This run uses the IHP SG13G2 PDK with a modified .lib file. The gates' delay, capacitance and power values were changed, so the results differ from those of the original IHP SG13G2. The other PDK files (.lef, .gds, wire RC) are unchanged.

File: src/rtl/mult_share_arbiter.sv
// mult_share_arbiter: NUM_REQ requesters share one full-width unsigned
// multiplier through a round-robin arbiter. The product lands in a single
// result register that is drained with a valid/ready handshake.
// Optional feature: define MULT_SHARE_ARBITER_STATS_EN to add the 16-bit
// op_count output, which counts result handshakes and wraps at 65535.
//
// state | meaning
// EMPTY | result register holds no product, res_valid low
// FULL  | result register holds a product waiting for res_ready
module mult_share_arbiter #(
  parameter int  a_BW    = 4,
  parameter int  b_BW    = 4,
  parameter int  NUM_REQ = 4,
  localparam int ID_W    = $clog2(NUM_REQ),
  localparam int P_W     = a_BW + b_BW
) (
  input  logic                    clk,
  input  logic                    rst,
  input  logic [NUM_REQ-1:0]      req_valid,
  output logic [NUM_REQ-1:0]      req_ready,
  input  logic [NUM_REQ*a_BW-1:0] req_a,
  input  logic [NUM_REQ*b_BW-1:0] req_b,
  output logic                    res_valid,
  input  logic                    res_ready,
  output logic [P_W-1:0]          res_product,
  output logic [ID_W-1:0]         res_id
`ifdef MULT_SHARE_ARBITER_STATS_EN
  ,
  output logic [15:0]             op_count
`endif
);

  typedef enum logic {EMPTY = 1'b0, FULL = 1'b1} state_e;

  state_e          state_q, state_d;
  logic [ID_W-1:0] last_grant_q, last_grant_d;
  logic [P_W-1:0]  res_product_q, res_product_d;
  logic [ID_W-1:0] res_id_q, res_id_d;

  logic            issue_ok;
  logic            issue;
  logic            sel_found;
  logic [ID_W-1:0] sel_id;
  logic [ID_W-1:0] cand;
  logic [a_BW-1:0] a_sel;
  logic [b_BW-1:0] b_sel;
  logic [P_W-1:0]  product;

  // A new operand pair may enter when the register is free or being drained.
  assign issue_ok = (state_q == EMPTY) | res_ready;

  // Round-robin search starting just after the last granted requester.
  always_comb begin
    sel_found = 1'b0;
    sel_id    = '0;
    cand      = '0;
    for (int k = 1; k <= NUM_REQ; k++) begin
      cand = ID_W'((int'(last_grant_q) + k) % NUM_REQ);
      if (!sel_found && req_valid[cand]) begin
        sel_found = 1'b1;
        sel_id    = cand;
      end
    end
  end

  // Operand mux in front of the single shared multiplier.
  always_comb begin
    a_sel = '0;
    b_sel = '0;
    for (int i = 0; i < NUM_REQ; i++) begin
      if (sel_id == ID_W'(i)) begin
        a_sel = req_a[i*a_BW +: a_BW];
        b_sel = req_b[i*b_BW +: b_BW];
      end
    end
  end

  assign product = P_W'(a_sel) * P_W'(b_sel);

  // One-hot accept strobe; held low during reset and under backpressure.
  always_comb begin
    req_ready = '0;
    if (!rst && issue_ok && sel_found) begin
      req_ready[sel_id] = 1'b1;
    end
  end

  assign issue = |(req_valid & req_ready);

  // Next state: issue loads the register, otherwise a drain empties it.
  always_comb begin
    state_d       = state_q;
    last_grant_d  = last_grant_q;
    res_product_d = res_product_q;
    res_id_d      = res_id_q;
    if (issue) begin
      state_d       = FULL;
      last_grant_d  = sel_id;
      res_product_d = product;
      res_id_d      = sel_id;
    end else if (state_q == FULL && res_ready) begin
      state_d = EMPTY;
    end
  end

  // State and result registers; last_grant resets so the first search starts at 0.
  always_ff @(posedge clk or posedge rst) begin
    if (rst) begin
      state_q       <= EMPTY;
      last_grant_q  <= ID_W'(NUM_REQ - 1);
      res_product_q <= '0;
      res_id_q      <= '0;
    end else begin
      state_q       <= state_d;
      last_grant_q  <= last_grant_d;
      res_product_q <= res_product_d;
      res_id_q      <= res_id_d;
    end
  end

  assign res_valid   = (state_q == FULL);
  assign res_product = res_product_q;
  assign res_id      = res_id_q;

`ifdef MULT_SHARE_ARBITER_STATS_EN
  logic [15:0] op_count_q;

  // Count result handshakes; natural 16-bit wrap.
  always_ff @(posedge clk or posedge rst) begin
    if (rst) begin
      op_count_q <= '0;
    end else if (res_valid && res_ready) begin
      op_count_q <= op_count_q + 16'd1;
    end
  end

  assign op_count = op_count_q;
`endif

endmodule

File: config.mk
export PLATFORM = ihp-sg13g2
export DESIGN_NAME = mult_share_arbiter
export DESIGN_NICKNAME = d
export VERILOG_FILES = /design/src/rtl/mult_share_arbiter.sv
export SDC_FILE = /design/constraint.sdc
export NUM_CORES = 1
export LEC_CHECK = 0
export ABC_AREA = 0
export CAP_MARGIN = 20
export CORE_MARGIN = 24
export CORE_UTILIZATION = 55
export CTS_CLUSTER_SIZE = 8
export DETAILED_ROUTE_END_ITERATION = 16
export DONT_BUFFER_PORTS = 1
export LIB_FILES = /design/modified/sg13g2_stdcell_typ_1p20V_25C.lib
export PLACE_DENSITY = 0.81
export SYNTH_ARGS = -nofsm -noshare
export SYNTH_HDL_FRONTEND = slang
export SYNTH_SLANG_ARGS = --single-unit
File: constraint.sdc
create_clock -name clk -period 3.6 [get_ports clk]
set_input_delay 0.18 -clock clk [delete_from_list [all_inputs] [get_ports clk]]
set_output_delay 0.18 -clock clk [all_outputs]
set_load 0.005 [all_outputs]
File: ihp-sg13g2_excerpts/config.mk
# From ihp-sg13g2/config.mk (excerpt)
# A value set with ?= is a default, which the design's own settings replace.
export DONT_USE_CELLS += \
sg13g2_lgcp_1 \
sg13g2_sighold \
sg13g2_slgcp_1 \
sg13g2_dfrbp_2
export MIN_ROUTING_LAYER    ?= Metal2
export MAX_ROUTING_LAYER    ?= Metal5
File: ihp-sg13g2_excerpts/tech.lef
# From ihp-sg13g2/lef/sg13g2_tech.lef (excerpt)
LAYER Metal2
  TYPE ROUTING ;
  DIRECTION VERTICAL ;
  PITCH 0.48 ;
  WIDTH 0.20 ;
END Metal2
LAYER Metal3
  TYPE ROUTING ;
  DIRECTION HORIZONTAL ;
  PITCH 0.42 ;
  WIDTH 0.20 ;
END Metal3
LAYER Metal4
  TYPE ROUTING ;
  DIRECTION VERTICAL ;
  PITCH 0.48 ;
  WIDTH 0.20 ;
END Metal4
LAYER Metal5
  TYPE ROUTING ;
  DIRECTION HORIZONTAL ;
  PITCH 0.42 ;
  WIDTH 0.20 ;
END Metal5
# From ihp-sg13g2/lef/sg13g2_stdcell.lef (excerpt)
SITE CoreSite
  CLASS CORE ;
  SIZE 0.48 BY 3.78 ;
END CoreSite
File: ihp-sg13g2_excerpts/setRC.tcl
# From ihp-sg13g2/setRC.tcl (excerpt)
# kohm/um and pF/um, for estimates until the routed wires are extracted.
set_layer_rc -layer Metal2 -resistance 2.53519E-03 -capacitance 1.69121E-04
set_layer_rc -layer Metal3 -resistance 1.54329E-03 -capacitance 1.82832E-04
set_layer_rc -layer Metal4 -resistance 6.31424E-04 -capacitance 1.66454E-04
set_layer_rc -layer Metal5 -resistance 6.84051E-04 -capacitance 8.57431E-05
set_wire_rc -signal -resistance 2.07259E-03 -capacitance 1.73072E-04
set_wire_rc -clock -resistance 2.48603E-03 -capacitance 1.44812E-04
File: ihp-sg13g2_excerpts/modified/cells.lib
/* modified .lib (not the original values) */
/* Excerpt of the modified library that the flow read. Cells: for some kinds of gate, the type with
   the most instances after synthesis of run 1. Some cells of the worst setup path after layout of
   run 1 are included. Delay tables are given for some arcs of that path, cut to the rows and
   columns near its slews and loads. Where several tables fit an arc's edges, the slowest sets its
   delay; tables that set no delay on this path are left out. The other tables are samples, cut to
   their first index points. Other cells, attributes and tables are omitted. */
/* /design/modified/sg13g2_stdcell_typ_1p20V_25C.lib (modified) */
library (sg13g2_stdcell_typ_1p20V_25C) {
  delay_model : table_lookup;
  capacitive_load_unit (1,pf);
  leakage_power_unit : "1pW";
  time_unit : "1ns";
  voltage_unit : "1V";
  input_threshold_pct_fall : 50;
  input_threshold_pct_rise : 50;
  nom_voltage : 1.2;
  output_threshold_pct_fall : 50;
  output_threshold_pct_rise : 50;
  slew_lower_threshold_pct_fall : 20;
  slew_lower_threshold_pct_rise : 20;
  slew_upper_threshold_pct_fall : 80;
  slew_upper_threshold_pct_rise : 80;
  power_lut_template (POWER_7x7ds1) {
    variable_1 : input_transition_time;
    variable_2 : total_output_net_capacitance;
  }
  lu_table_template (TIMING_DELAY_7x7ds1) {
    variable_1 : input_net_transition;
    variable_2 : total_output_net_capacitance;
  }
  power_lut_template (passive_POWER_7x1ds1) {
    variable_1 : input_transition_time;
  }
  cell (sg13g2_a21oi_1) {
    area : 9.072;
    cell_leakage_power : 66.3967;
    pin (Y) {
      direction : "output";
      function : "!((A1*A2)+B1)";
    }
    pin (A1) {
      direction : "input";
      capacitance : 0.00334545;
    }
    pin (A2) {
      direction : "input";
      capacitance : 0.00338493;
    }
    pin (B1) {
      direction : "input";
      capacitance : 0.0031949;
    }
  }
  cell (sg13g2_a221oi_1) {
    area : 14.5152;
    pin (Y) {
      direction : "output";
      function : "!((A1*A2)+(B1*B2)+C1)";
      timing () {
        related_pin : "B2";
        timing_sense : negative_unate;
        timing_type : combinational;
        when : "(A1 * !A2 * B1 * !C1)";
        cell_rise (TIMING_DELAY_7x7ds1) {
          index_1 ("0.0186, 0.0966");
          index_2 ("0.001, 0.0234");
          values ( \
            "0.110556, 0.316107", \
            "0.140355, 0.347718" \
          );
        }
      }
    }
    pin (A1) {
      direction : "input";
      capacitance : 0.00329287;
    }
    pin (A2) {
      direction : "input";
      capacitance : 0.00333274;
    }
    pin (B1) {
      direction : "input";
      capacitance : 0.00324623;
    }
    pin (B2) {
      direction : "input";
      capacitance : 0.00335285;
    }
    pin (C1) {
      direction : "input";
      capacitance : 0.00317005;
    }
  }
  cell (sg13g2_and2_1) {
    area : 9.072;
    cell_leakage_power : 59.1723;
    pin (X) {
      direction : "output";
      function : "(A*B)";
      timing () {
        related_pin : "A";
        timing_sense : positive_unate;
        timing_type : combinational;
        cell_rise (TIMING_DELAY_7x7ds1) {
          index_1 ("0.0186, 0.0966, 0.174");
          index_2 ("0.001, 0.0234");
          values ( \
            "0.052375, 0.106715", \
            "0.0778049, 0.132914", \
            "0.0944927, 0.150254" \
          );
        }
      }
    }
    pin (A) {
      direction : "input";
      capacitance : 0.00289852;
    }
    pin (B) {
      direction : "input";
      capacitance : 0.00289118;
    }
  }
  cell (sg13g2_buf_1) {
    area : 7.2576;
    cell_leakage_power : 39.7141;
    pin (X) {
      direction : "output";
      function : "A";
      timing () {
        related_pin : "A";
        timing_sense : positive_unate;
        timing_type : combinational;
        cell_rise (TIMING_DELAY_7x7ds1) {
          index_1 ("0.0966, 0.174, 0.3294, 0.6408");
          index_2 ("0.0234, 0.039, 0.0648");
          values ( \
            "0.0955059, 0.12344, 0.169402", \
            "0.109299, 0.13718, 0.183219", \
            "0.129731, 0.157559, 0.20339", \
            "0.159365, 0.186955, 0.232728" \
          );
        }
      }
    }
    pin (A) {
      direction : "input";
      capacitance : 0.00235393;
    }
  }
  cell (sg13g2_dfrbpq_1) {
    area : 48.9888;
    cell_leakage_power : 255.258;
    pin (Q) {
      direction : "output";
      function : "IQ";
      timing () {
        related_pin : "CLK";
        timing_sense : non_unate;
        timing_type : rising_edge;
        cell_rise (TIMING_DELAY_7x7ds1) {
          index_1 ("0.0186, 0.0966");
          index_2 ("0.001, 0.0234");
          values ( \
            "0.154749, 0.21934", \
            "0.191944, 0.257105" \
          );
        }
      }
    }
    pin (CLK) {
      direction : "input";
      capacitance : 0.00357289;
      internal_power () {
        rise_power (passive_POWER_7x1ds1) {
          index_1 ("0.0186, 0.0966");
          values ( \
            "0.0110468, 0.0106605" \
          );
        }
      }
    }
    pin (D) {
      direction : "input";
      capacitance : 0.00183131;
    }
    pin (RESET_B) {
      direction : "input";
      capacitance : 0.00656179;
    }
    ff (IQ,IQN) {
      clear : "RESET_B'";
      clocked_on : "CLK";
      next_state : "D";
    }
  }
  cell (sg13g2_inv_1) {
    area : 5.4432;
    cell_leakage_power : 34.6518;
    pin (Y) {
      direction : "output";
      function : "!(A)";
      timing () {
        related_pin : "A";
        timing_sense : negative_unate;
        timing_type : combinational;
        cell_rise (TIMING_DELAY_7x7ds1) {
          index_1 ("0.0186, 0.0966, 0.174");
          index_2 ("0.001, 0.0234, 0.039");
          values ( \
            "0.0183026, 0.0755582, 0.114042", \
            "0.0354517, 0.113367, 0.153384", \
            "0.0440188, 0.143317, 0.188001" \
          );
        }
      }
    }
    pin (A) {
      direction : "input";
      capacitance : 0.00352696;
    }
  }
  cell (sg13g2_mux4_1) {
    area : 38.1024;
    cell_leakage_power : 190.64;
    pin (X) {
      direction : "output";
      function : "(A0*(!S0*!S1))+(A1*(S0*!S1))+(A2*(!S0*S1))+(A3*(S0*S1))";
      timing () {
        related_pin : "S1";
        timing_sense : positive_unate;
        timing_type : combinational;
        when : "(!A0 * A2 * !S0)";
        cell_rise (TIMING_DELAY_7x7ds1) {
          index_1 ("0.0966, 0.174");
          index_2 ("0.0234, 0.039");
          values ( \
            "0.185014, 0.230474", \
            "0.20696, 0.252664" \
          );
        }
      }
      internal_power () {
        related_pin : "S1";
        rise_power (POWER_7x7ds1) {
          index_1 ("0.0186, 0.0966, 0.174");
          index_2 ("0.001, 0.0234");
          values ( \
            "0.011824, 0.0122997", \
            "0.0122905, 0.0128667", \
            "0.0127229, 0.0131587" \
          );
        }
      }
    }
    pin (A0) {
      direction : "input";
      capacitance : 0.00297717;
    }
    pin (A1) {
      direction : "input";
      capacitance : 0.00295292;
    }
    pin (A2) {
      direction : "input";
      capacitance : 0.00297572;
    }
    pin (A3) {
      direction : "input";
      capacitance : 0.00304181;
    }
    pin (S0) {
      direction : "input";
      capacitance : 0.00882619;
    }
    pin (S1) {
      direction : "input";
      capacitance : 0.00536931;
    }
  }
  cell (sg13g2_nand2_1) {
    area : 7.2576;
    cell_leakage_power : 43.0602;
    pin (Y) {
      direction : "output";
      function : "!(A*B)";
      timing () {
        related_pin : "A";
        timing_sense : negative_unate;
        timing_type : combinational;
        cell_rise (TIMING_DELAY_7x7ds1) {
          index_1 ("0.0186, 0.0966");
          index_2 ("0.001, 0.0234");
          values ( \
            "0.0195375, 0.0746999", \
            "0.0375868, 0.111381" \
          );
        }
      }
    }
    pin (A) {
      direction : "input";
      capacitance : 0.0024819;
    }
    pin (B) {
      direction : "input";
      capacitance : 0.00256118;
    }
  }
  cell (sg13g2_nor3_1) {
    area : 9.072;
    cell_leakage_power : 49.4437;
    pin (Y) {
      direction : "output";
      function : "!(A+B+C)";
      timing () {
        related_pin : "A";
        timing_sense : negative_unate;
        timing_type : combinational;
        cell_rise (TIMING_DELAY_7x7ds1) {
          index_1 ("0.0186, 0.0966");
          index_2 ("0.001, 0.0234, 0.039");
          values ( \
            "0.0568073, 0.203945, 0.304985", \
            "0.0757316, 0.224208, 0.325564" \
          );
        }
      }
    }
    pin (A) {
      direction : "input";
      capacitance : 0.00283032;
    }
    pin (B) {
      direction : "input";
      capacitance : 0.00284092;
    }
    pin (C) {
      direction : "input";
      capacitance : 0.00272483;
    }
  }
  cell (sg13g2_o21ai_1) {
    area : 9.072;
    cell_leakage_power : 87.3816;
    pin (Y) {
      direction : "output";
      function : "!((A1+A2)*B1)";
      timing () {
        related_pin : "A1";
        timing_sense : negative_unate;
        timing_type : combinational;
        cell_fall (TIMING_DELAY_7x7ds1) {
          index_1 ("0.3294, 0.6408, 1.263");
          index_2 ("0.001, 0.0234");
          values ( \
            "0.0791437, 0.18073", \
            "0.0976903, 0.233205", \
            "0.118383, 0.307523" \
          );
        }
      }
      internal_power () {
        related_pin : "B1";
        rise_power (POWER_7x7ds1) {
          index_1 ("0.0186, 0.0966, 0.174");
          index_2 ("0.001, 0.0234");
          values ( \
            "0.00300348, 0.00391429", \
            "0.00273149, 0.00349569", \
            "0.00299445, 0.00323915" \
          );
        }
      }
    }
    pin (A1) {
      direction : "input";
      capacitance : 0.00316926;
    }
    pin (A2) {
      direction : "input";
      capacitance : 0.00314016;
    }
    pin (B1) {
      direction : "input";
      capacitance : 0.00301705;
    }
  }
  cell (sg13g2_or2_1) {
    area : 9.072;
    cell_leakage_power : 89.6181;
    pin (X) {
      direction : "output";
      function : "(A+B)";
      timing () {
        related_pin : "A";
        timing_sense : positive_unate;
        timing_type : combinational;
        cell_rise (TIMING_DELAY_7x7ds1) {
          index_1 ("0.0186, 0.0966, 0.174");
          index_2 ("0.001, 0.0234, 0.039");
          values ( \
            "0.0377657, 0.0819685, 0.111069", \
            "0.0626654, 0.107219, 0.136354", \
            "0.078723, 0.123859, 0.152967" \
          );
        }
      }
    }
    pin (A) {
      direction : "input";
      capacitance : 0.00232062;
    }
    pin (B) {
      direction : "input";
      capacitance : 0.00215929;
    }
  }
  cell (sg13g2_xnor2_1) {
    area : 14.5152;
    cell_leakage_power : 74.0115;
    pin (Y) {
      direction : "output";
      function : "!(A^B)";
      timing () {
        related_pin : "A";
        timing_sense : non_unate;
        timing_type : combinational;
        cell_rise (TIMING_DELAY_7x7ds1) {
          index_1 ("0.0186, 0.0966");
          index_2 ("0.001, 0.0234, 0.039");
          values ( \
            "0.0315497, 0.108121, 0.160281", \
            "0.0475239, 0.126778, 0.17915" \
          );
        }
      }
    }
    pin (A) {
      direction : "input";
      capacitance : 0.00483474;
    }
    pin (B) {
      direction : "input";
      capacitance : 0.00437595;
    }
  }
}
Results with the modified .lib:
# The excerpt's cells in the synthesized netlist of run 1

Cells by type:

| cell type                     | number | area of all instances (um2) |
|---|---|---|
| nand2_1                       | 21     | 152.4 |
| o21ai_1                       | 17     | 154.2 |
| inv_1                         | 16     | 87.1 |
| dfrbpq_1                      | 13     | 636.9 |
| a21oi_1                       | 11     | 99.8 |
| mux4_1                        | 10     | 381.0 |
| nor3_1                        | 10     | 90.7 |
| buf_1                         | 9      | 65.3 |
| and2_1                        | 8      | 72.6 |
| a221oi_1                      | 6      | 87.1 |
| xnor2_1                       | 6      | 87.1 |
| or2_1                         | 2      | 18.1 |
| types not in the excerpt (15) | 62     | 698.4 |
| all cells                     | 191    | 2,630.7 |

# Slew, load and delay along the final worst setup path of run 1

Loads are pin plus wire capacitance. Wire resistance can move a delay away from a plain table lookup.

Path type: register to register
Launch clock arrival: 0.1130 ns

Arc by arc:

| cell type | arc    | edge in and out | wire delay to the input (ns) | slew at the input (ns) | fanout | output load (pF) | cell delay (ns) |
|---|---|---|---|---|---|---|---|
| dfrbpq_1  | CLK->Q | rise->rise      | 0.0000                       | 0.0581                 | 4      | 0.0165           | 0.2184 |
| a21oi_1   | A1->Y  | rise->fall      | 0.0002                       | 0.0743                 | 1      | 0.0040           | 0.0762 |
| a221oi_1  | B1->Y  | fall->rise      | 0.0000                       | 0.0533                 | 5      | 0.0254           | 0.3366 |
| buf_1     | A->X   | rise->rise      | 0.0002                       | 0.3801                 | 8      | 0.0638           | 0.2060 |
| mux4_1    | S1->X  | rise->rise      | 0.0006                       | 0.1692                 | 7      | 0.0286           | 0.2205 |
| buf_1     | A->X   | rise->rise      | 0.0004                       | 0.1330                 | 8      | 0.0312           | 0.1158 |
| a22oi_1   | B1->Y  | rise->fall      | 0.0003                       | 0.0853                 | 3      | 0.0134           | 0.1220 |
| a21o_1    | A2->X  | fall->fall      | 0.0001                       | 0.1226                 | 1      | 0.0039           | 0.1521 |
| a221oi_1  | A2->Y  | fall->rise      | 0.0000                       | 0.0315                 | 7      | 0.0288           | 0.3815 |
| o21ai_1   | A1->Y  | rise->fall      | 0.0003                       | 0.4218                 | 1      | 0.0050           | 0.1045 |
| a21o_1    | B1->X  | fall->fall      | 0.0000                       | 0.0675                 | 3      | 0.0131           | 0.1499 |
| a221oi_1  | B2->Y  | fall->rise      | 0.0001                       | 0.0582                 | 1      | 0.0039           | 0.1526 |
| a21oi_1   | B1->Y  | rise->fall      | 0.0000                       | 0.1222                 | 1      | 0.0032           | 0.0579 |

Arrival: 2.4094 ns
Required time: 3.5939 ns
Path slack: 1.1845 ns

Results with the modified .lib:
==> results of run 1 <==
==> cells by family after synthesis <==
| group | synth area share [%] |
|---|---|
| simple gates | 28.00 |
| compound gates | 19.51 |
| buf+inv | 6.483 |
| mux | 17.93 |
| flops | 24.21 |
| xor+xnor | 3.862 |
==> through the flow <==
stage,worst slack [ns],cells,hold slack [ns]
floorplan,1.665,191,0.2486
global placement,1.339,194,0.2508
detailed placement,1.228,194,0.2525
CTS,1.207,198,0.1261
global route,0.9704,198,0.1221
finish,1.184,198,0.1262
==> synth_stat cells <==
cell type / instances / share of area [%]
nand2_1: 21 / 5.8
o21ai_1: 17 / 5.9
inv_1: 16 / 3.3
dfrbpq_1: 13 / 24
a21oi_1: 11 / 3.8
mux4_1: 10 / 14
nor3_1: 10 / 3.4
a21o_1: 9 / 4.3
buf_1: 9 / 2.5
and2_1: 8 / 2.8
nand2b_1: 7 / 2.4
nand4_1: 7 / 2.9
nor2_1: 7 / 1.9
a221oi_1: 6 / 3.3
nand3_1: 6 / 2.1
xnor2_1: 6 / 3.3
mux2_1: 5 / 3.4
a22oi_1: 4 / 1.6
and4_1: 4 / 2.2
nor2b_1: 4 / 1.4
nand3b_1: 3 / 1.4
buf_2: 2 / 0.69
or2_1: 2 / 0.69
a21oi_2: 1 / 0.55
and3_1: 1 / 0.48
or3_1: 1 / 0.48
xor2_1: 1 / 0.55
==> worst min path at each step <==
stage / start / end / slack (ns)
floorplan: rst / res_valid$_DFFE_PP0P_ / 0.25
global route: rst / res_valid$_DFFE_PP0P_ / 0.12
finish: rst / res_valid$_DFFE_PP0P_ / 0.13
global placement: rst / res_valid$_DFFE_PP0P_ / 0.25
CTS: rst / res_valid$_DFFE_PP0P_ / 0.13
detailed placement: rst / res_valid$_DFFE_PP0P_ / 0.25
==> placed cells by master, fill, tap and decap left out, types with 7 or more instances in the layout <==
| cell | netlist | final |
|---|---|---|
| mux4_1 | 10 | 10 |
| buf_1 | 9 | 14 |
| nand4_1 | 7 | 7 |
| nand2b_1 | 7 | 7 |
| nor3_1 | 10 | 10 |
| o21ai_1 | 17 | 17 |
| inv_1 | 16 | 16 |
| and2_1 | 8 | 8 |
| nor2_1 | 7 | 7 |
| nand2_1 | 21 | 21 |
| a21o_1 | 9 | 9 |
| a21oi_1 | 11 | 11 |
| dfrbpq_1 | 13 | 13 |
==> registers in the layout, indices dropped and copies added, names as in the netlist <==
name and flops:
last_grant_q 2, res_id 2, res_product 8, res_valid 1
==> layer usage <==
metal / global-route usage, % / vias up / wire, µm
Metal1: - / 726 / -
Metal2: 15.09 / 656 / 3000
Metal3: 9.169 / 40 / 2612
Metal4: 0 / 0 / 196
Metal5: 0 / - / 0
==> worst max-delay path, stage by stage, from the launching register on <==
cell and delay (ns):
dfrbpq_1 0.22, a21oi_1 0.08, a221oi_1 0.34, buf_1 0.21, mux4_1 0.22, buf_1 0.12
a22oi_1 0.12, a21o_1 0.15, a221oi_1 0.38, o21ai_1 0.10, a21o_1 0.15, a221oi_1 0.15
a21oi_1 0.06
==> layout make-up <==
cell class | instances | area share [%]
multi-input cells | 151 | 67.77
flip-flops and latches | 13 | 23.67
repair buffers | 14 | 3.776
inverters | 16 | 3.237
clock buffers | 4 | 1.551
==> report_power, final <==
| group | total (µW) | internal [µW] | switching [µW] |
|---|---|---|---|
| sequential | 289 | 264 | 25.2 |
| clock | 69.2 | 35.5 | 33.6 |
| combinational | 593 | 319 | 275 |
| total | 951 | 618 | 333 |
==> run_results.csv, run 1 <==
group,metric,value,unit
global_routing,antenna_found_initial,0,
global_routing,globalRouteOverflowTotal,0,
critical_path,endpoint,"res_product[7]$_DFFE_PP0P_",
clock_tree,cts.repair.resized,0,
placement,gp_congestion,0.6088,
die,initial_utilization,59.23,%
critical_path,crit_type,"flop to flop",
drt,avgViaCountPerCell,7.182,
clock_tree,h-tree-depth,1,
critical_path,required,3.59,ns
global_routing,grt_usage,5.893,%
cells_and_area,antenna_cells,0,
sta,fmax,414.0,MHz
placement,place_area,2649,µm²
critical_path,start_kind,"flop",
drt,wire_per_inst,29.34,µm
synthesis,syn_area,2631,µm²
clock_tree,cts_root_buffer,"buf_2",
drt,drt_wl_total,5809,µm
cells_and_area,fin_util,60.58,%
cells_and_area,fin_area,2691,µm²
drt,drc,0,
global_routing,grt_max_degree,9,
clock_tree,clk_pin_slew_worst_paths,0.06,ns
critical_path,reg2reg_depth,12,
cells_and_area,multiInputGateArea,1823,µm²
sta,setup_violations,0,
clock_tree,cts_made_buffers,3,
clock_tree,clk_latency,0.11,ns
cells_and_area,finalNetCount,238,
sta,rsz0062_at_grt,"false",
sta,drv_slew,0,
drt,first_iter_violations,126,
clock_tree,postCtsHoldBufs,0,
global_routing,grt_pass1_vias,1424,
drt,vias,1422,
die,die_h,117.2,µm
hold_path,holdPathStages,1,
synthesis,yosysSeqAreaShare,24.21,%
critical_path,arrival,2.41,ns
cells_and_area,fill_cells,239,
critical_path,crit_start,"last_grant_q[0]$_DFFE_PP1P_",
placement,dp.final_hpwl,4951,µm
synthesis,synth_nets,230,
synthesis,synth_cell_types,27,
sta,period_share,67.10,%
run,drv_cap,0,
critical_path,rr_endpoint,"res_product[7]$_DFFE_PP0P_",
clock_tree,cts_tree,"done",
hold_path,hold_path.class,"primary input to flop",
cells_and_area,seqCellArea,636.9,µm²
outcome,status,"complete, no violations",
die,die_x,117.2,µm
sta,clock-skew-final,0.005923,ns
drt,dr.pass1.iters,4,
die,tap_cells,0,
sta,drv_fanout,0,
clock_tree,clock-sinks,13,
die,coreArea,4442,µm²
power,irDropWorstVdd,2.932,mV
die,rows,17,
power,p_per_area,353.6,nW/µm²
sta,slew_headroom,83.17,%
sta,hold_violations,0,
die,die-area,13730,µm²
cells_and_area,syn_to_final_growth,2.276,%
clock_tree,clockBufferDepth,2,
critical_path,ff2ff_setup_slack,1.18,ns
sta,tightest_slew,0.4220,ns
die,ios,54,
drt,antenna_left,0,
synthesis,synth_warnings,1,
synthesis,syn_avg_cell_area,13.77,µm²
clock_tree,cts_setup_buffers,0,
critical_path,r2r-start,"last_grant_q[0]$_DFFE_PP1P_",
power,p_total,951.5,µW
sta,fin_crit,2.416,ns
synthesis,synth_cells,191,
global_routing,grt_pass1_wl,9352,µm
sta,final.setup.tns,0,ns
synthesis,ys_ff_latch,13,
power,p_leak,0.05114,µW
critical_path,endpoint_kind,"flop",
placement,place.port_buffers,0,
cells_and_area,layout-drive-gt1-share,2.525,%
critical_path,cp_max_fo,8,
Power figures use the tool's default switching activity.
==> run 2, diff against run 1 <==
==> constraint.sdc (replaced) <==
create_clock -name clk -period 2.5 [get_ports clk]
set_input_delay 0.125 -clock clk [delete_from_list [all_inputs] [get_ports clk]]
set_output_delay 0.125 -clock clk [all_outputs]
set_load 0.005 [all_outputs]
Results with the modified .lib:
==> run_results.csv, run 2 (synthesized netlist as in run 1, its figures left out) <==
group,metric,value,unit
die,die_x,117.2,µm
drt,first_iter_violations,138,
sta,clock-skew-final,0.003491,ns
placement,dp.final_hpwl,5296,µm
critical_path,crit_type,"flop to flop",
clock_tree,clk_pin_slew_worst_paths,0.05,ns
drt,vias,1514,
die,coreArea,4442,µm²
global_routing,grt_max_degree,9,
power,irDropWorstVdd,3.975,mV
sta,fin_crit,2.174,ns
sta,drv_slew,0,
drt,avgViaCountPerCell,7.422,
critical_path,required,2.49,ns
placement,gp_congestion,0.6174,
clock_tree,clk_latency,0.11,ns
critical_path,r2r-start,"last_grant_q[0]$_DFFE_PP1P_",
drt,wire_per_inst,30.21,µm
global_routing,grt_pass1_wl,9669,µm
global_routing,antenna_found_initial,0,
sta,slew_headroom,91.75,%
cells_and_area,antenna_cells,0,
critical_path,crit_start,"last_grant_q[0]$_DFFE_PP1P_",
clock_tree,cts.repair.resized,0,
sta,drv_fanout,0,
drt,wl_metal4,445,µm
sta,rsz0062_at_grt,"false",
power,p_total,1395,µW
hold_path,min_from,"rst",
die,die_h,117.2,µm
placement,place.port_buffers,0,
drt,drt_wl_total,6163,µm
sta,tightest_slew,0.2069,ns
hold_path,hold_path.class,"primary input to flop",
die,die-area,13730,µm²
cells_and_area,layout-drive-gt1-share,2.451,%
critical_path,rr_endpoint,"res_product[7]$_DFFE_PP0P_",
sta,period_share,86.94,%
clock_tree,clock-sinks,13,
run,drv_cap,0,
drt,wl_metal2,3071,µm
clock_tree,h-tree-depth,1,
die,rows,17,
clock_tree,cts_setup_buffers,0,
cells_and_area,finalNetCount,244,
cells_and_area,final_common_cell,"nand2_1",
die,tap_cells,0,
cells_and_area,mostFrequentLayoutCells,"nand2_1 (21), buf_1 (20), o21ai_1 (17)",
critical_path,endpoint_kind,"flop",
clock_tree,cts_tree,"done",
die,ios,54,
drt,metal3_length,2646,µm
sta,fmax,460.1,MHz
outcome,status,"complete, no violations",
drt,drc,0,
clock_tree,cts_root_buffer,"buf_2",
cells_and_area,largest_register_ffs,8,
sta,setup_violations,0,
power,p_per_area,510.1,nW/µm²
global_routing,grt_usage,6.151,%
drt,antenna_left,0,
clock_tree,clockBufferDepth,2,
critical_path,cp_max_fo,8,
die,initial_utilization,59.23,%
global_routing,globalRouteOverflowTotal,0,
drt,dr.pass1.iters,5,
sta,hold_violations,0,
clock_tree,cts_made_buffers,3,
cells_and_area,syn_to_final_growth,3.931,%
critical_path,endpoint,"res_product[7]$_DFFE_PP0P_",
clock_tree,postCtsHoldBufs,0,
critical_path,start_kind,"flop",
power,p_leak,0.04984,µW
critical_path,arrival,2.16,ns
sta,hold_slack,0.07098,ns
global_routing,grt_pass1_vias,1457,
sta,final.setup.tns,0,ns
critical_path,ff2ff_setup_slack,0.33,ns
critical_path,reg2reg_depth,13,
==> run 2: power breakdown <==
group,total (µW),internal (µW),switching [µW]
combinational,879,471,408
sequential,416,380,36.1
clock,99.6,51.1,48.5
total,1390,902,492
==> run 2: worst min path at each step <==
stage,cells past startpoint,to
CTS,1,res_valid$_DFFE_PP0P_
global placement,1,res_valid$_DFFE_PP0P_
detailed placement,1,res_valid$_DFFE_PP0P_
finish,1,res_valid$_DFFE_PP0P_
global route,1,res_valid$_DFFE_PP0P_
floorplan,1,res_valid$_DFFE_PP0P_
==> run 2: routing by layer <==
layer,vias to the layer above,GRT usage (%),share of wire (%)
Metal1,740,-,-
Metal2,694,16.18,50
Metal3,80,8.936,43
Metal4,0,0.4061,7.2
Metal5,-,0,0
==> run 2: cell type report <==
type	count	area [µm²]
multi-input cells	151	1823
flip-flops and latches	13	636.9
clock buffers	4	41.73
repair buffers	20	145.2
fillers	238	1707
inverters	16	87.09
==> run 2: worst max-delay path, stage by stage (launching register included) <==
cell	delay, ns
dfrbpq_1	0.22
a21oi_1	0.08
a221oi_1	0.14
buf_1	0.17
buf_1	0.14
mux4_1	0.30
buf_1	0.11
nand3b_1	0.14
and4_1	0.10
nor3_1	0.13
and4_1	0.18
a21o_1	0.15
a221oi_1	0.10
a21oi_1	0.09
==> run 2: through the flow <==
stage                     utilization (%)  cell area [µm²]  setup WS (ns)  instances
final                               61.56             2734         0.3265        204
after global placement              60.62             2693         0.4675        200
after CTS                           61.56             2734         0.3588        204
after global routing                61.56             2734         0.1473        204
after detailed placement            60.62             2693         0.3815        200
after floorplan                         -             2631         0.5655        191
==> run 3, diff against run 2 <==
--- a/config.mk
+++ b/config.mk
@@ -6,6 +6,7 @@
 export NUM_CORES = 1
 export LEC_CHECK = 0
 export ABC_AREA = 0
+export ABC_CLOCK_PERIOD_IN_PS = 2500
 export CAP_MARGIN = 20
 export CORE_MARGIN = 24
 export CORE_UTILIZATION = 55
@@ -14,6 +15,7 @@
 export DONT_BUFFER_PORTS = 1
 export LIB_FILES = /design/modified/sg13g2_stdcell_typ_1p20V_25C.lib
 export PLACE_DENSITY = 0.81
+export REMOVE_ABC_BUFFERS = 1
 export SYNTH_ARGS = -nofsm -noshare
 export SYNTH_HDL_FRONTEND = slang
 export SYNTH_SLANG_ARGS = --single-unit
Results with the modified .lib:
==> run_results.csv, run 3 (synthesized netlist as in run 1, its figures left out) <==
group,metric,value,unit
critical_path,endpoint_kind,"flop",
power,p_leak,0.04941,µW
sta,rsz0062_at_grt,"false",
clock_tree,clock-sinks,13,
critical_path,crit_type,"flop to flop",
die,rows,17,
drt,vias,1462,
power,p_total,1380,µW
clock_tree,cts_root_buffer,"buf_2",
die,die_x,117.2,µm
global_routing,globalRouteOverflowTotal,0,
placement,dp_cells,197,
run,drv_cap,0,
global_routing,grt_usage,6.203,%
critical_path,start_kind,"flop",
drt,wire_per_inst,30.78,µm
clock_tree,clk_pin_slew_worst_paths,0.06,ns
cells_and_area,antenna_cells,0,
placement,place_area,2671,µm²
sta,hold_violations,0,
drt,drt_wl_total,6187,µm
placement,place.port_buffers,0,
cells_and_area,mostFrequentLayoutCells,"nand2_1 (21), o21ai_1 (17), buf_1 (17)",
sta,fmax,466.6,MHz
die,coreArea,4442,µm²
drt,first_iter_violations,162,
drt,antenna_left,0,
die,tap_cells,0,
clock_tree,postCtsHoldBufs,0,
placement,place_worst_setup_slack,0.4168,ns
global_routing,antenna_found_initial,0,
die,ios,54,
cells_and_area,fin_area,2713,µm²
clock_tree,cts.repair.resized,0,
cells_and_area,largest_register_ffs,8,
clock_tree,clk_latency,0.11,ns
cells_and_area,fin_util,61.07,%
drt,avgViaCountPerCell,7.274,
sta,setup_violations,0,
critical_path,cp_max_fo,7,
global_routing,grt_pass1_vias,1413,
outcome,status,"complete, no violations",
cells_and_area,layout-drive-gt1-share,2.488,%
hold_path,hold_path.class,"primary input to flop",
power,p_per_area,508.7,nW/µm²
sta,worst_slack,0.3570,ns
critical_path,required,2.49,ns
power,irDropWorstVdd,4.427,mV
global_routing,grt_max_degree,9,
clock_tree,cts_setup_buffers,0,
die,die_h,117.2,µm
global_routing,grt_pass1_wl,9741,µm
drt,dr.pass1.iters,4,
cells_and_area,seqCellArea,636.9,µm²
sta,period_share,85.72,%
die,die-area,13730,µm²
sta,clock-skew-final,0.007660,ns
sta,slew_headroom,91.02,%
sta,drv_fanout,0,
die,initial_utilization,59.23,%
critical_path,arrival,2.14,ns
sta,drv_slew,0,
cells_and_area,multiInputGateArea,1823,µm²
placement,dp.final_hpwl,5389,µm
placement,gp_congestion,0.6230,
clock_tree,h-tree-depth,1,
clock_tree,clockBufferDepth,2,
sta,fin_crit,2.143,ns
cells_and_area,syn_to_final_growth,3.104,%
sta,tightest_slew,0.2252,ns
clock_tree,cts_made_buffers,3,
cells_and_area,fin_cells,201,
cells_and_area,fill_cells,251,
clock_tree,cts_tree,"done",
cells_and_area,finalNetCount,241,
drt,drc,0,
cells_and_area,final_common_cell,"nand2_1",
## run 3: cell count changes in the layout (fill, tap and decap cells not counted)
cell | before | now
buf_1 | 20 | 17
## run 3: power breakdown
| group | total [µW] | internal, µW | switching [µW] |
|---|---|---|---|
| Sequential | 417 | 380 | 36.8 |
| Clock | 99.7 | 51.1 | 48.5 |
| Combinational | 863 | 464 | 399 |
| Total | 1380 | 895 | 485 |
## run 3: final cells by class
| type | instances | share of cell area, % |
|---|---|---|
| Sequential cell | 13 | 23.48 |
| Multi-Input combinational cell | 151 | 67.22 |
| Timing Repair Buffer | 17 | 4.548 |
| Inverter | 16 | 3.211 |
| Clock buffer | 4 | 1.538 |
## run 3: critical path, cell delays in order, from the launching register on
cell	delay (ns)
dfrbpq_1	0.21
and2_1	0.08
nand3b_1	0.12
a21oi_2	0.22
buf_1	0.16
mux4_1	0.33
and2_1	0.09
a21o_1	0.10
a221oi_1	0.19
buf_1	0.11
o21ai_1	0.05
a21o_1	0.14
a221oi_1	0.15
a21oi_1	0.06
## run 3: through the flow
stage	hold slack (ns)	setup TNS [ns]
finish	0.08073	0
global route	0.06202	0
CTS	0.07762	0
detailed placement	0.1980	0
global placement	0.1959	0
floorplan	0.1936	-1.783
## run 3: path summary, 6_finish.rpt
kind	from	endpoint	slack [ns]	cells past startpoint
min in group asynchronous	rst	res_id[0]$_DFFE_PP0P_	0.30	1
max in group asynchronous	rst	res_product[5]$_DFFE_PP0P_	2.03	2
worst max register to register	last_grant_q[0]$_DFFE_PP1P_	res_product[7]$_DFFE_PP0P_	0.36	13
worst max-delay path	last_grant_q[0]$_DFFE_PP1P_	res_product[7]$_DFFE_PP0P_	0.36	13
worst min-delay path	rst	res_valid$_DFFE_PP0P_	0.08	1
worst min register to register	res_product[6]$_DFFE_PP0P_	res_product[6]$_DFFE_PP0P_	0.28	2
## run 3: per-layer routing
layer	part of all wire, %	global-route usage, %	wire, µm
Metal2	50	16.18	3064
Metal4	5.1	0	314
Metal5	0	0	0
Metal3	45	9.428	2808
